==> src/rtl/wb_pkg.sv <==
// wb_pkg: shared types and helpers for the writeback arbiter.
//   wb_req_t      - one pending register-file write {rd, data}
//   wb_src_t      - which source owns the write port in a given cycle
//   wb_rd_onehot  - one-hot decode of a destination register index
package wb_pkg;

    localparam int unsigned WB_ADDR_W = 5;
    localparam int unsigned WB_DATA_W = 32;
    localparam int unsigned WB_NREGS  = 1 << WB_ADDR_W;

    typedef struct packed {
        logic [WB_ADDR_W-1:0] rd;
        logic [WB_DATA_W-1:0] data;
    } wb_req_t;

    typedef enum logic [1:0] {
        SRC_NONE,
        SRC_ALU,
        SRC_FIFO,
        SRC_FAST
    } wb_src_t;

    function automatic logic [WB_NREGS-1:0] wb_rd_onehot(input logic [WB_ADDR_W-1:0] rd);
        logic [WB_NREGS-1:0] oh;
        oh     = '0;
        oh[rd] = 1'b1;
        return oh;
    endfunction

endpackage

==> src/rtl/wb_fifo.sv <==
// wb_fifo: synchronous FIFO of wb_req_t for long-latency writeback results.
// Optional feature macro: WB_PENDING_MASK_EN (exports raw entries + occupancy
// mask so the parent can build the pending-destination mask).
// Ports:
//   clk_i, rst_i          clock, asynchronous active-high reset
//   push_i, push_data_i   enqueue request/data (ignored when full)
//   pop_i                 dequeue request (ignored when empty)
//   head_o                oldest entry
//   full_o, empty_o       status
//   count_o               occupancy
//   entries_o, valid_o    storage and per-slot valid (WB_PENDING_MASK_EN only)
module wb_fifo
    import wb_pkg::*;
#(
    parameter int unsigned DEPTH = 2
) (
    input  logic                     clk_i,
    input  logic                     rst_i,
    input  logic                     push_i,
    input  wb_req_t                  push_data_i,
    input  logic                     pop_i,
    output wb_req_t                  head_o,
    output logic                     full_o,
    output logic                     empty_o,
    output logic [$clog2(DEPTH):0]   count_o
`ifdef WB_PENDING_MASK_EN
    ,
    output wb_req_t [DEPTH-1:0]      entries_o,
    output logic    [DEPTH-1:0]      valid_o
`endif
);

    localparam int unsigned PW      = $clog2(DEPTH);
    localparam logic [PW:0]   DEPTH_C = (PW+1)'(DEPTH);
    localparam logic [PW:0]   CNT_ONE = (PW+1)'(1);
    localparam logic [PW-1:0] PTR_ONE = PW'(1);

    wb_req_t       mem_q [DEPTH];
    logic [PW-1:0] wr_ptr_q, wr_ptr_d;
    logic [PW-1:0] rd_ptr_q, rd_ptr_d;
    logic [PW:0]   count_q, count_d;
    logic          do_push, do_pop;

    assign full_o  = (count_q == DEPTH_C);
    assign empty_o = (count_q == '0);
    assign do_push = push_i && !full_o;
    assign do_pop  = pop_i && !empty_o;
    assign head_o  = mem_q[rd_ptr_q];
    assign count_o = count_q;

    // Power-of-two depth: pointers wrap naturally at PW bits.
    always_comb begin
        wr_ptr_d = wr_ptr_q;
        rd_ptr_d = rd_ptr_q;
        count_d  = count_q;
        if (do_push) wr_ptr_d = wr_ptr_q + PTR_ONE;
        if (do_pop)  rd_ptr_d = rd_ptr_q + PTR_ONE;
        case ({do_push, do_pop})
            2'b10:   count_d = count_q + CNT_ONE;
            2'b01:   count_d = count_q - CNT_ONE;
            default: count_d = count_q;
        endcase
    end

    always_ff @(posedge clk_i or posedge rst_i) begin
        if (rst_i) begin
            wr_ptr_q <= '0;
            rd_ptr_q <= '0;
            count_q  <= '0;
        end else begin
            wr_ptr_q <= wr_ptr_d;
            rd_ptr_q <= rd_ptr_d;
            count_q  <= count_d;
        end
    end

    // Storage needs no reset: slots are only observed through the pointers.
    always_ff @(posedge clk_i) begin
        if (do_push) mem_q[wr_ptr_q] <= push_data_i;
    end

`ifdef WB_PENDING_MASK_EN
    // Slot i is occupied when its distance from the read pointer is below count.
    always_comb begin
        entries_o = '0;
        valid_o   = '0;
        for (int unsigned i = 0; i < DEPTH; i++) begin
            entries_o[i] = mem_q[i];
            valid_o[i]   = ({1'b0, PW'(PW'(i) - rd_ptr_q)} < count_q);
        end
    end
`endif

endmodule

==> src/rtl/wb_arbiter.sv <==
// wb_arbiter: writeback stage merging a single-cycle ALU result and a
// long-latency (valid/ready) result into the register-file write port.
// Optional feature macro: WB_PENDING_MASK_EN (drives PENDING from FIFO contents;
// otherwise PENDING is all-zeros and the hazard unit uses FIFO_COUNT != 0).
// Ports:
//   CLK, RST                        clock, asynchronous active-high reset
//   ALU_VALID, ALU_RD, ALU_DATA     ALU result (no backpressure)
//   LL_VALID, LL_READY, LL_RD, LL_DATA  long-path handshake (READY = FIFO not full)
//   ALU_STALL                       registered one-cycle request to idle the ALU
//   WE3, A3, WD3                    registered register-file write port
//   PENDING                         one-hot mask of queued destinations
//   FIFO_COUNT                      long-path buffer occupancy
// ADDRESS_WIDTH/DATA_WIDTH must match the wb_pkg widths carried by wb_req_t.
module wb_arbiter
    import wb_pkg::*;
#(
    parameter int unsigned ADDRESS_WIDTH = WB_ADDR_W,
    parameter int unsigned DATA_WIDTH    = WB_DATA_W,
    parameter int unsigned FIFO_DEPTH    = 2,
    parameter int unsigned STARVE_LIMIT  = 4
) (
    input  logic                            CLK,
    input  logic                            RST,
    input  logic                            ALU_VALID,
    input  logic [ADDRESS_WIDTH-1:0]        ALU_RD,
    input  logic [DATA_WIDTH-1:0]           ALU_DATA,
    input  logic                            LL_VALID,
    output logic                            LL_READY,
    input  logic [ADDRESS_WIDTH-1:0]        LL_RD,
    input  logic [DATA_WIDTH-1:0]           LL_DATA,
    output logic                            ALU_STALL,
    output logic                            WE3,
    output logic [ADDRESS_WIDTH-1:0]        A3,
    output logic [DATA_WIDTH-1:0]           WD3,
    output logic [2**ADDRESS_WIDTH-1:0]     PENDING,
    output logic [$clog2(FIFO_DEPTH):0]     FIFO_COUNT
);

    localparam int unsigned SW       = $clog2(STARVE_LIMIT + 1);
    localparam logic [SW-1:0] LIMIT_C = SW'(STARVE_LIMIT);
    localparam logic [SW-1:0] LIMIT_M1 = SW'(STARVE_LIMIT - 1);
    localparam logic [SW-1:0] SW_ONE  = SW'(1);

    wb_req_t  alu_req, ll_req, head_req, sel_req;
    wb_src_t  src;
    logic     fifo_full, fifo_empty;
    logic     ll_xfer, fifo_push, fifo_pop, starve_win;

    logic                     we_q, we_d;
    logic [ADDRESS_WIDTH-1:0] a_q, a_d;
    logic [DATA_WIDTH-1:0]    wd_q, wd_d;
    logic                     stall_q, stall_d;
    logic [SW-1:0]            starve_q, starve_d;

    assign alu_req  = '{rd: ALU_RD, data: ALU_DATA};
    assign ll_req   = '{rd: LL_RD,  data: LL_DATA};
    assign LL_READY = !fifo_full;
    assign ll_xfer  = LL_VALID && !fifo_full;

    always_comb begin
        src     = SRC_NONE;
        sel_req = alu_req;
        if (ALU_VALID) begin
            src     = SRC_ALU;
            sel_req = alu_req;
        end else if (!fifo_empty) begin
            src     = SRC_FIFO;
            sel_req = head_req;
        end else if (ll_xfer) begin
            src     = SRC_FAST;
            sel_req = ll_req;
        end
    end

    // A fast-path transfer bypasses the FIFO; every other accepted result queues.
    assign fifo_push  = ll_xfer && (src != SRC_FAST);
    assign fifo_pop   = (src == SRC_FIFO);
    assign starve_win = ALU_VALID && !fifo_empty;

    always_comb begin
        we_d = 1'b0;
        a_d  = a_q;
        wd_d = wd_q;
        if (src != SRC_NONE) begin
            we_d = (sel_req.rd != '0);
            a_d  = sel_req.rd;
            wd_d = sel_req.data;
        end
    end

    // Counter saturates at the limit so a protocol-violating ALU cannot
    // re-trigger the stall pulse every cycle.
    always_comb begin
        starve_d = '0;
        stall_d  = 1'b0;
        if (starve_win) begin
            starve_d = (starve_q == LIMIT_C) ? starve_q : starve_q + SW_ONE;
            stall_d  = (starve_q == LIMIT_M1);
        end
    end

    always_ff @(posedge CLK or posedge RST) begin
        if (RST) begin
            we_q     <= 1'b0;
            a_q      <= '0;
            wd_q     <= '0;
            stall_q  <= 1'b0;
            starve_q <= '0;
        end else begin
            we_q     <= we_d;
            a_q      <= a_d;
            wd_q     <= wd_d;
            stall_q  <= stall_d;
            starve_q <= starve_d;
        end
    end

    assign WE3       = we_q;
    assign A3        = a_q;
    assign WD3       = wd_q;
    assign ALU_STALL = stall_q;

`ifdef WB_PENDING_MASK_EN
    wb_req_t [FIFO_DEPTH-1:0] fifo_entries;
    logic    [FIFO_DEPTH-1:0] fifo_valid;
`endif

    wb_fifo #(
        .DEPTH (FIFO_DEPTH)
    ) u_fifo (
        .clk_i       (CLK),
        .rst_i       (RST),
        .push_i      (fifo_push),
        .push_data_i (ll_req),
        .pop_i       (fifo_pop),
        .head_o      (head_req),
        .full_o      (fifo_full),
        .empty_o     (fifo_empty),
        .count_o     (FIFO_COUNT)
`ifdef WB_PENDING_MASK_EN
        ,
        .entries_o   (fifo_entries),
        .valid_o     (fifo_valid)
`endif
    );

`ifdef WB_PENDING_MASK_EN
    always_comb begin
        PENDING = '0;
        for (int unsigned i = 0; i < FIFO_DEPTH; i++) begin
            if (fifo_valid[i] && (fifo_entries[i].rd != '0))
                PENDING = PENDING | wb_rd_onehot(fifo_entries[i].rd);
        end
    end
`else
    assign PENDING = '0;
`endif

    a_stall_respected: assert property (
        @(posedge CLK) disable iff (RST) ALU_STALL |-> !ALU_VALID
    ) else $error("ALU_VALID asserted while ALU_STALL was high");

    a_no_pending_hazard: assert property (
        @(posedge CLK) disable iff (RST) (ALU_VALID && (ALU_RD != '0)) |-> !PENDING[ALU_RD]
    ) else $error("ALU_RD targets a register still pending in the FIFO");

endmodule

==> config.mk <==
export PLATFORM = asap7
export DESIGN_NAME = wb_arbiter
export DESIGN_NICKNAME = d
export VERILOG_FILES = /design/src/rtl/wb_pkg.sv /design/src/rtl/wb_fifo.sv /design/src/rtl/wb_arbiter.sv
export SDC_FILE = /design/constraint.sdc
export NUM_CORES = 1
export LEC_CHECK = 0
export ABC_AREA = 1
export BUFFER_PORTS_ARGS = -buffer_cell BUFx2_ASAP7_75t_R
export CAP_MARGIN = 20
export CORE_MARGIN = 2
export CORE_UTILIZATION = 30
export CORNER = TC
export DETAILED_ROUTE_END_ITERATION = 10
export PLACE_DENSITY = 0.5
export RECOVER_POWER = 25
export REMOVE_ABC_BUFFERS = 1
export SYNTH_ARGS = -nofsm -noshare
export SYNTH_HDL_FRONTEND = slang
export SYNTH_SLANG_ARGS = --single-unit
==> constraint.sdc <==
# times in ps, capacitances in fF
create_clock -name CLK -period 388 [get_ports CLK]
set_clock_uncertainty 15 [all_clocks]
set_input_delay 38.8 -clock CLK [delete_from_list [all_inputs] [get_ports CLK]]
set_output_delay 38.8 -clock CLK [all_outputs]
set_load 3 [all_outputs]
==> results of run 1 <==
## path summary, 6_finish.rpt
check / start / endpoint / slack (ps) / cells past startpoint
min in group asynchronous: RST / WD3[10]$_DFFE_PP0P_ / 74 / 3
setup / recovery: u_fifo.count_o[1]$_DFFE_PP0P_ / WD3[18]$_DFFE_PP0P_ / 38 / 9
max in group asynchronous: RST / WD3[4]$_DFFE_PP0P_ / 213 / 3
hold reg to reg: u_fifo.mem_q[0][27]$_DFFE_PP_ / u_fifo.mem_q[0][27]$_DFFE_PP_ / 50 / 2
hold / removal: ALU_DATA[2] / WD3[2]$_DFFE_PP0P_ / 3 / 5
setup reg to reg: u_fifo.count_o[1]$_DFFE_PP0P_ / WD3[18]$_DFFE_PP0P_ / 38 / 9
## worst max-delay path: cells and delay by family (launching register included)
family,cells,cell delay [ps]
compound gates,2,36
buf+inv,4,130
flops,1,74
simple gates,3,69
## registers in the layout, summed over array words and instances, names as in the netlist
name             flops
u_fifo.mem_q        74
WD3                 32
A3                   5
starve_q             3
u_fifo.count_o       2
ALU_STALL            1
WE3                  1
u_fifo.rd_ptr_q      1
u_fifo.wr_ptr_q      1
## logic make-up after synthesis
kind of cell | count (synthesis)
AOI/OAI and AO/OA | 266
xor gates and xnor gates | 3
buffers and inverters | 189
DFF | 120
other | 2
and+or+nand+nor | 152
## power breakdown
| group | internal (W) | switching (W) | total [W] |
|---|---|---|---|
| Clock | 0.000297 | 0.000165 | 0.000463 |
| Combinational | 0.000522 | 0.000600 | 0.00112 |
| Sequential | 0.000672 | 0.000112 | 0.000784 |
## layout make-up
type                    count  area [sq um]
fillers                  1673           183
multi-input cells         421          45.2
flip-flops and latches    120          39.0
repair buffers            356          26.6
clock buffers              27          5.48
inverters                 104          4.61
well taps                 130          3.79
tie cells                  78          3.41
clock inverters             5         0.467
## through the flow
| stage | hold WS, ps | worst slack [ps] | instances | util, % |
|---|---|---|---|---|
| floorplan | 28.5 | -271 | 723 | - |
| global placement | 43.5 | 70.3 | 994 | 34.3 |
| detailed placement | 43.1 | 69.6 | 994 | 34.3 |
| CTS | 0.00682 | 45.1 | 1230 | 41.0 |
| global route | 0.193 | 23.5 | 1241 | 41.2 |
| finish | 3.32 | 38.5 | 1241 | 41.2 |
## layout by cell type (no fill, tap or decap), types with 6 or more instances in the layout
cell type	n
INVx1	101
TIEHIx1	46
OAI21x1	41
NOR2x1	52
DFFASRHQNx1	46
BUFx2	336
BUFx3	15
AND3x1	32
DFFHQNx1	74
BUFx10	20
TIELOx1	32
AO21x1	89
AOI221x1	30
AOI22x1	30
AND2x2	11
NAND2x1	50
BUFx6f	6
AOI21x1	10
OA21x2	63
## synthesized netlist by cell type, drive strengths merged (3+ instances only)
master / instances
AND2: 11
AND3: 32
AO21: 89
AOI21: 10
AOI22: 30
AOI221: 30
BUF: 85
DFFASRHQN: 46
DFFHQN: 74
INV: 104
NAND2: 52
NOR2: 54
OA21: 63
OAI21: 41
XOR2: 3
## routing by layer
layer / vias up / share of wire (%) / routed length, um
M4: 85 / 7.9 / 204
M2: 4256 / 44 / 1130
M1: 3064 / - / -
M7: - / 0 / 0
M3: 353 / 45 / 1170
M5: 0 / 3.2 / 83
M6: 0 / 0 / 0
==> flow_summary.json, run 1 <==
{
  "core-area_sq_um": 312,
  "dp_hpwl_mm": 1.75,
  "seq_area_frac_synth_pct": 40.9,
  "peakVddDrop_mv": 4.39,
  "setup_viol": 0,
  "arrival_ps": 398,
  "postCtsSetupRepairBufs": 0,
  "p_leak_nw": 98.0,
  "die_x_um": 21.8,
  "finalMaxSlewViolations": 47,
  "holdCritPathClass": "primary input to register",
  "finalPower_w": 0.00237,
  "synth_cell_type_count": 29,
  "cts_tree": "done",
  "final_hold_viol_count": 0,
  "ctsResizeCount": 0,
  "synthAdderAreaFrac_pct": 0,
  "cp_max_fo": 15,
  "grt_pass1_vias": 7320,
  "cts_made_buffers": 17,
  "worst_setup_path_start_kind": "register",
  "die-area_sq_um": 477,
  "synthArstFlopShare_pct": 38.3,
  "layout-drive-gt1-share_pct": 42.7,
  "synth_area_sq_um": 95.5,
  "gp_congestion": 0.532,
  "post_synth.cell_area_avg_sq_um": 0.130,
  "fin_nets": 1176,
  "postCtsHoldBufs": 204,
  "use_m2_pct": 15.1,
  "finalCritPeriodShare_pct": 90.1,
  "synth-xor-area-share_pct": 0.504,
  "ys_seq_elements": 120,
  "synth.area.top_cells": "DFFHQNx1 (23%), DFFASRHQNx1 (18%), AO21x1 (8.2%)",
  "crit_path_max_incr_delay_ps": 74,
  "routed_wl_mm": 2.59,
  "worst-setup-path-type": "register to register",
  "violations": "max-slew violations",
  "cp_data_required_time_ps": 437,
  "grt_pass1_wl_mm": 3.95,
  "track_usage_pct": 6.48,
  "crit_slowest_cell": "DFFASRHQNx1",
  "synth_compound_area_share_pct": 32.5,
  "maxCapViolations": 0,
  "yosysWarnings": 1,
  "drt_pass1_iterations": 4,
  "dominantRegCellSynth": "DFFHQNx1",
  "cts.reportedPaths.clkPinSlew_ps": 15,
  "fin_crit_ps": 350,
  "power_density_nw_per_um2": 18400,
  "grt_max_degree": 53,
  "timing.critical_path.to_type": "register",
  "cts_sinks": 120,
  "crit_chain": "NAND2x1 -> NOR2x2 -> NAND2x1 -> INVx3 -> BUFx3 -> AOI221x1 -> BUFx2 -> AOI22x1 -> BUFx2",
  "grtUsagem4_pct": 2.58,
  "htreeDepth": 4,
  "grt_most_used_layer": "M2",
  "relSlewSlack_pct": -35.4,
  "route.detailed.drc": 0,
  "drt-wirelength-per-cell_um": 2.08,
  "final_area_sq_um": 129,
  "rsz0062_at_grt": "no",
  "vias_per_cell": 6.25,
  "cts.path.max_buffers": 2,
  "numPortBuffers": 119,
  "synth_comb_area_leader": "compound AO/OA/AOI/OAI gates",
  "use_m3_pct": 12.2,
  "overflow": 0,
  "status": "finished with violations",
  "worstMarginPinSlew_ps": 433,
  "drt_iter0_drc": 126,
  "synth_top_area_share_pct": 22.6,
  "fp-row-count": 65,
  "max_freq_ghz": 2.86,
  "initial_core_util_pct": 30.6,
  "tns_ps": 0,
  "vias": 7758,
  "placed_area_sq_um": 107,
  "postSynthCellCount": 732,
  "drtAntennaViolNets": 0,
  "clk_latency_ps": 83,
  "area_growth_pct": 34.6,
  "yosys.area_share.simple_pct": 14.3,
  "die_y_um": 21.8,
  "io-pin-count": 152,
  "cts-root-buf": "BUFx4",
  "synth_top_cell_by_area": "DFFHQNx1",
  "insertedDiodeCount": 0
}
(Power assumes the default switching activity.)
==> inputs of run 2 (changes only) <==
--- a/config.mk
+++ b/config.mk
@@ -12,7 +12,7 @@
 export CORE_UTILIZATION = 30
 export CORNER = TC
 export DETAILED_ROUTE_END_ITERATION = 10
-export PLACE_DENSITY = 0.5
+export PLACE_DENSITY = 0.52
 export RECOVER_POWER = 25
 export REMOVE_ABC_BUFFERS = 1
 export SYNTH_ARGS = -nofsm -noshare
==> constraint.sdc (replaced) <==
# times in ps, capacitances in fF
create_clock -name CLK -period 308 [get_ports CLK]
set_clock_uncertainty 15 [all_clocks]
set_input_delay 30.8 -clock CLK [delete_from_list [all_inputs] [get_ports CLK]]
set_output_delay 30.8 -clock CLK [all_outputs]
set_load 3 [all_outputs]
==> flow_summary.json, run 2 (synthesis gave the netlist of run 1 again) <==
{
  "insertedDiodeCount": 0,
  "final_common_cell": "BUFx2",
  "pre_cts_ws_ps": 2.30,
  "cp_data_required_time_ps": 358,
  "critical-path-top-delay-family": "buffers and inverters",
  "r2r_start": "u_fifo.count_o[1]$_DFFE_PP0P_",
  "htreeDepth": 4,
  "crit_slowest_cell": "DFFASRHQNx1",
  "grt_max_degree": 47,
  "startpoint": "u_fifo.count_o[1]$_DFFE_PP0P_",
  "core-area_sq_um": 312,
  "die_x_um": 21.8,
  "num-fill-cells": 1629,
  "largest_register_ffs": 74,
  "status": "finished clean",
  "crit_path_max_incr_delay_ps": 62,
  "cts_sinks": 120,
  "die-area_sq_um": 477,
  "numPortBuffers": 119,
  "peakVddDrop_mv": 6.84,
  "vias_per_cell": 6.19,
  "tns_ps": 0,
  "worst-r2r-cell-count": 9,
  "worst_setup_path_start_kind": "register",
  "arrival_ps": 349,
  "worstReg2RegEnd": "WD3[23]$_DFFE_PP0P_",
  "holdCritPathClass": "primary input to register",
  "whs_ps": 2.92,
  "cp.depth": 9,
  "layout_common_cells": "BUFx2 (369), INVx1 (100), AO21x1 (89)",
  "setup_ws_ps": 9.86,
  "crit_chain": "BUFx3 -> INVx2 -> AOI21x1 -> BUFx6f -> OA21x2 -> OAI21x1 -> BUFx2 -> AOI22x1 -> BUFx2",
  "fp-row-count": 65,
  "route.detailed.drc": 0,
  "r2r_slack_ps": 10,
  "overflow": 0,
  "max_freq_ghz": 3.35,
  "layout-drive-gt1-share_pct": 45.1,
  "cts_tree": "done",
  "cts_made_buffers": 17,
  "cts-root-buf": "BUFx4",
  "clk_latency_ps": 85,
  "grt_pass1_wl_mm": 3.97,
  "ctsResizeCount": 0,
  "p_leak_nw": 104,
  "power_density_nw_per_um2": 22600,
  "vias": 7977,
  "worst-setup-path-type": "register to register",
  "cts.path.max_buffers": 2,
  "final_area_sq_um": 133,
  "relSlewSlack_pct": 27.8,
  "worstMarginPinSlew_ps": 231,
  "rsz0062_at_grt": "no",
  "drt_iter0_drc": 104,
  "placed_area_sq_um": 108,
  "cp-endpoint": "WD3[23]$_DFFE_PP0P_",
  "grt_pass1_vias": 7399,
  "cts.reportedPaths.clkPinSlew_ps": 18,
  "drtAntennaViolNets": 0,
  "drt-wirelength-per-cell_um": 2.02,
  "track_usage_pct": 6.51,
  "cp_max_fo": 21,
  "finalMaxSlewViolations": 0,
  "maxCapViolations": 0,
  "routed_wl_mm": 2.61,
  "die_y_um": 21.8,
  "timing.critical_path.to_type": "register",
  "finalCritPeriodShare_pct": 96.8,
  "finalPower_w": 0.00301,
  "drt_pass1_iterations": 4,
  "final_hold_viol_count": 0,
  "crit_top_cell": "BUFx2",
  "gp_congestion": 0.532,
  "top_register": "u_fifo.mem_q",
  "min_from": "ALU_DATA[8]",
  "crit_buf_inv": 5,
  "fin_nets": 1224,
  "initial_core_util_pct": 30.6,
  "fin_crit_ps": 298,
  "io-pin-count": 152,
  "dp_hpwl_mm": 1.79,
  "area_growth_pct": 39.2,
  "setup_viol": 0
}
## run 2: changes by cell type in the layout (fill, tap and decap cells not counted)
cell,before,now
BUFx3,15,21
INVx1,101,100
BUFx8,0,1
INVx6,1,0
INVx4,0,1
BUFx4f,3,0
INVx3,3,4
BUFx10,20,22
BUFx6f,6,14
INVx2,2,3
BUFx2,336,369
## run 2: where the power goes
| part | switching (W) | leakage, nW | internal (W) |
|---|---|---|---|
| registers | 0.000137 | 24.9 | 0.000846 |
| logic | 0.000760 | 70.0 | 0.000673 |
| clock network | 0.000208 | 8.89 | 0.000382 |
| total | 0.00110 | 104 | 0.00190 |
## run 2: worst reg2reg max path, stage delays in order (launching register included)
cell and delay, ps:
DFFASRHQNx1 62, BUFx3 26, INVx2 12, AOI21x1 25, BUFx6f 35, OA21x2 39, OAI21x1 10, BUFx2 22
AOI22x1 12, BUFx2 21
## run 2: routing by layer
layer	wire length (um)	track usage (%)	vias up	part of all wire, %
M7	0	0	-	0
M2	1110	14.9	4350	42
M3	1210	12.5	376	46
M6	0	0	0	0
M4	208	2.35	91	8.0
M5	86	2.01	0	3.3
M1	-	-	3160	-
## run 2: repair_timing
action                     4_1_cts  5_1_grt
hold buffers                   208       40
hold endpoints to repair       159       19
setup endpoints to repair        0       23
setup buffers                    0        5
## run 2: metrics by stage
stage	util [%]	std cells
6_report	42.6	1289
5_1_grt	42.6	1289
4_1_cts	41.5	1244
3_5_place_dp	34.7	1004
3_3_place_gp	34.7	1004
2_1_floorplan	-	723
## run 2: final cells by class
| type | count | area (sq um) | area share (%) |
|---|---|---|---|
| multi-input cells | 421 | 45.2 | 34.0 |
| flip-flops and latches | 120 | 39.0 | 29.4 |
| repair buffers | 404 | 30.9 | 23.3 |
| clock buffers | 26 | 5.51 | 4.15 |
| inverters | 104 | 4.62 | 3.48 |
| well taps | 130 | 3.79 | 2.85 |
| tie cells | 78 | 3.41 | 2.57 |
| clock inverters | 6 | 0.510 | 0.384 |
## run 2: how the worst min path moves through the flow
stage / endpoint / slack (ps) / depth (start not counted)
after floorplan: WD3[10]$_DFFE_PP0P_ / 20 / 2
after CTS: WD3[27]$_DFFE_PP0P_ / -42 / 3
after detailed placement: WD3[15]$_DFFE_PP0P_ / 43 / 1
after global routing: WD3[8]$_DFFE_PP0P_ / 0.6 / 6
after global placement: WD3[2]$_DFFE_PP0P_ / 43 / 1
final: WD3[8]$_DFFE_PP0P_ / 3 / 6
==> inputs of run 3 (changes only) <==
--- a/config.mk
+++ b/config.mk
@@ -14,7 +14,6 @@
 export DETAILED_ROUTE_END_ITERATION = 10
 export PLACE_DENSITY = 0.52
 export RECOVER_POWER = 25
-export REMOVE_ABC_BUFFERS = 1
 export SYNTH_ARGS = -nofsm -noshare
 export SYNTH_HDL_FRONTEND = slang
 export SYNTH_SLANG_ARGS = --single-unit
==> flow_summary.json, run 3 (synthesis gave the netlist of run 1 again) <==
{
  "final_cells": 1278,
  "holdCritPathClass": "primary input to register",
  "crit_slowest_cell": "DFFASRHQNx1",
  "num-fill-cells": 1653,
  "core-area_sq_um": 312,
  "relSlewSlack_pct": 45.7,
  "final_common_cell": "BUFx2",
  "cp.depth": 7,
  "routed_wl_mm": 2.53,
  "vias": 7784,
  "largest_register_ffs": 74,
  "grt_pass1_vias": 7252,
  "r2r_slack_ps": 9,
  "drt_iter0_drc": 89,
  "crit_chain": "NAND2x1 -> NOR2x2 -> NOR2x2 -> NAND2x2 -> BUFx10 -> NAND2x1 -> OA21x2",
  "overflow": 0,
  "worst-r2r-cell-count": 7,
  "dp_hpwl_mm": 1.74,
  "cp_data_required_time_ps": 361,
  "startpoint": "u_fifo.count_o[1]$_DFFE_PP0P_",
  "finalCritPeriodShare_pct": 97.2,
  "fp-row-count": 65,
  "critical-path-top-delay-family": "simple AND/OR/NAND/NOR gates",
  "power_density_nw_per_um2": 22300,
  "layout_common_cells": "BUFx2 (364), INVx1 (101), AO21x1 (89)",
  "grt_pass1_wl_mm": 3.90,
  "gp_congestion": 0.523,
  "worstReg2RegEnd": "u_fifo.mem_q[1][8]$_DFFE_PP_",
  "worst_setup_path_start_kind": "register",
  "cp_max_fo": 42,
  "maxCapViolations": 0,
  "arrival_ps": 353,
  "wl_m3_mm": 1.22,
  "crit_path_max_incr_delay_ps": 75,
  "cts_sinks": 120,
  "drt-wirelength-per-cell_um": 1.98,
  "p_leak_nw": 102,
  "routed-wl-m4_um": 170,
  "clk_latency_ps": 83,
  "worstMarginPinSlew_ps": 174,
  "max_freq_ghz": 3.34,
  "insertedDiodeCount": 0,
  "grt_max_degree": 43,
  "htreeDepth": 4,
  "status": "finished clean",
  "crit_buf_inv": 1,
  "die-area_sq_um": 477,
  "place_inst": 999,
  "finalMaxSlewViolations": 0,
  "track_usage_pct": 6.32,
  "cts_tree": "done",
  "cts.path.max_buffers": 2,
  "timing.critical_path.to_type": "register",
  "cp-endpoint": "u_fifo.mem_q[1][8]$_DFFE_PP_",
  "tns_ps": 0,
  "io-pin-count": 152,
  "numPortBuffers": 119,
  "peakVddDrop_mv": 5.45,
  "cts-root-buf": "BUFx4",
  "fin_nets": 1213,
  "drt_pass1_iterations": 4,
  "setup_viol": 0,
  "vias_per_cell": 6.09,
  "rsz0062_at_grt": "no",
  "fin_crit_ps": 299,
  "r2r_start": "u_fifo.count_o[1]$_DFFE_PP0P_",
  "die_y_um": 21.8,
  "cts_made_buffers": 17,
  "top_register": "u_fifo.mem_q",
  "layout-drive-gt1-share_pct": 44.6,
  "worst-setup-path-type": "register to register",
  "drtAntennaViolNets": 0,
  "cts.reportedPaths.clkPinSlew_ps": 15,
  "wirelength_m2_mm": 1.05,
  "initial_core_util_pct": 30.6,
  "final_hold_viol_count": 0,
  "area_growth_pct": 38.1,
  "route.detailed.drc": 0,
  "die_x_um": 21.8
}
-- run 3: cell count changes in the layout (fill, tap and decap cells not counted), moves of 2 or more --
cell / delta
INVx4: +2
BUFx6f: -4
BUFx3: -3
BUFx2: -5
-- run 3: area by class of cell --
class | instances | area (sq um) | share of cell area, %
well taps | 130 | 3.79 | 2.87
clock buffers | 26 | 5.45 | 4.13
tie cells | 78 | 3.41 | 2.59
clock inverters | 6 | 0.496 | 0.376
multi-input cells | 421 | 45.2 | 34.3
repair buffers | 393 | 29.9 | 22.7
inverters | 104 | 4.62 | 3.50
flip-flops and latches | 120 | 39.0 | 29.6
-- run 3: stage by stage --
stage | worst slack, ps | util, % | total power, W | area (sq um) | hold slack [ps]
after global placement | 10.3 | 34.6 | 0.00229 | 108 | 43.4
final | 8.52 | 42.3 | 0.00295 | 132 | 5.09
after floorplan | 6.87 | - | 0.00207 | 98.8 | 23.1
after CTS | 3.40 | 41.4 | 0.00295 | 129 | -42.3
after global routing | 0.953 | 42.3 | 0.00307 | 132 | 1.14
after detailed placement | 8.06 | 34.6 | 0.00229 | 108 | 43.1
-- run 3: layer usage --
layer / global-route usage [%] / part of all wire, % / up-vias
M1: - / - / 3138
M2: 14.3 / 42 / 4213
M3: 12.7 / 48 / 336
M4: 1.97 / 6.7 / 97
M5: 1.74 / 3.5 / 0
M6: 0 / 0 / 0
M7: 0 / 0 / -
-- run 3: worst min-delay path by stage --
stage,startpoint,endpoint,cells past startpoint
after CTS,ALU_DATA[22],WD3[22]$_DFFE_PP0P_,3
after global placement,WD3[22]$_DFFE_PP0P_,WD3[22]$_DFFE_PP0P_,1
final,ALU_DATA[3],WD3[3]$_DFFE_PP0P_,6
after floorplan,LL_DATA[11],WD3[11]$_DFFE_PP0P_,2
after detailed placement,WD3[15]$_DFFE_PP0P_,WD3[15]$_DFFE_PP0P_,1
after global routing,ALU_DATA[3],WD3[3]$_DFFE_PP0P_,6
-- run 3: power breakdown --
group          internal, W  switching (W)
Sequential        0.000846       0.000141
Clock             0.000376       0.000207
Combinational     0.000635       0.000740
-- run 3: worst min-delay path: stages --
cell and delay, ps:
BUFx2 15, BUFx2 18, OA21x2 23, OAI21x1 6
BUFx2 16, AOI22x1 9
-- run 3: repair_timing --
action / 4_1_cts / 5_1_grt
setup buffers: 0 / 5
hold buffers: 208 / 34
gates resized for setup: 0 / 3
setup endpoints to repair: 0 / 32
hold endpoints to repair: 137 / 26
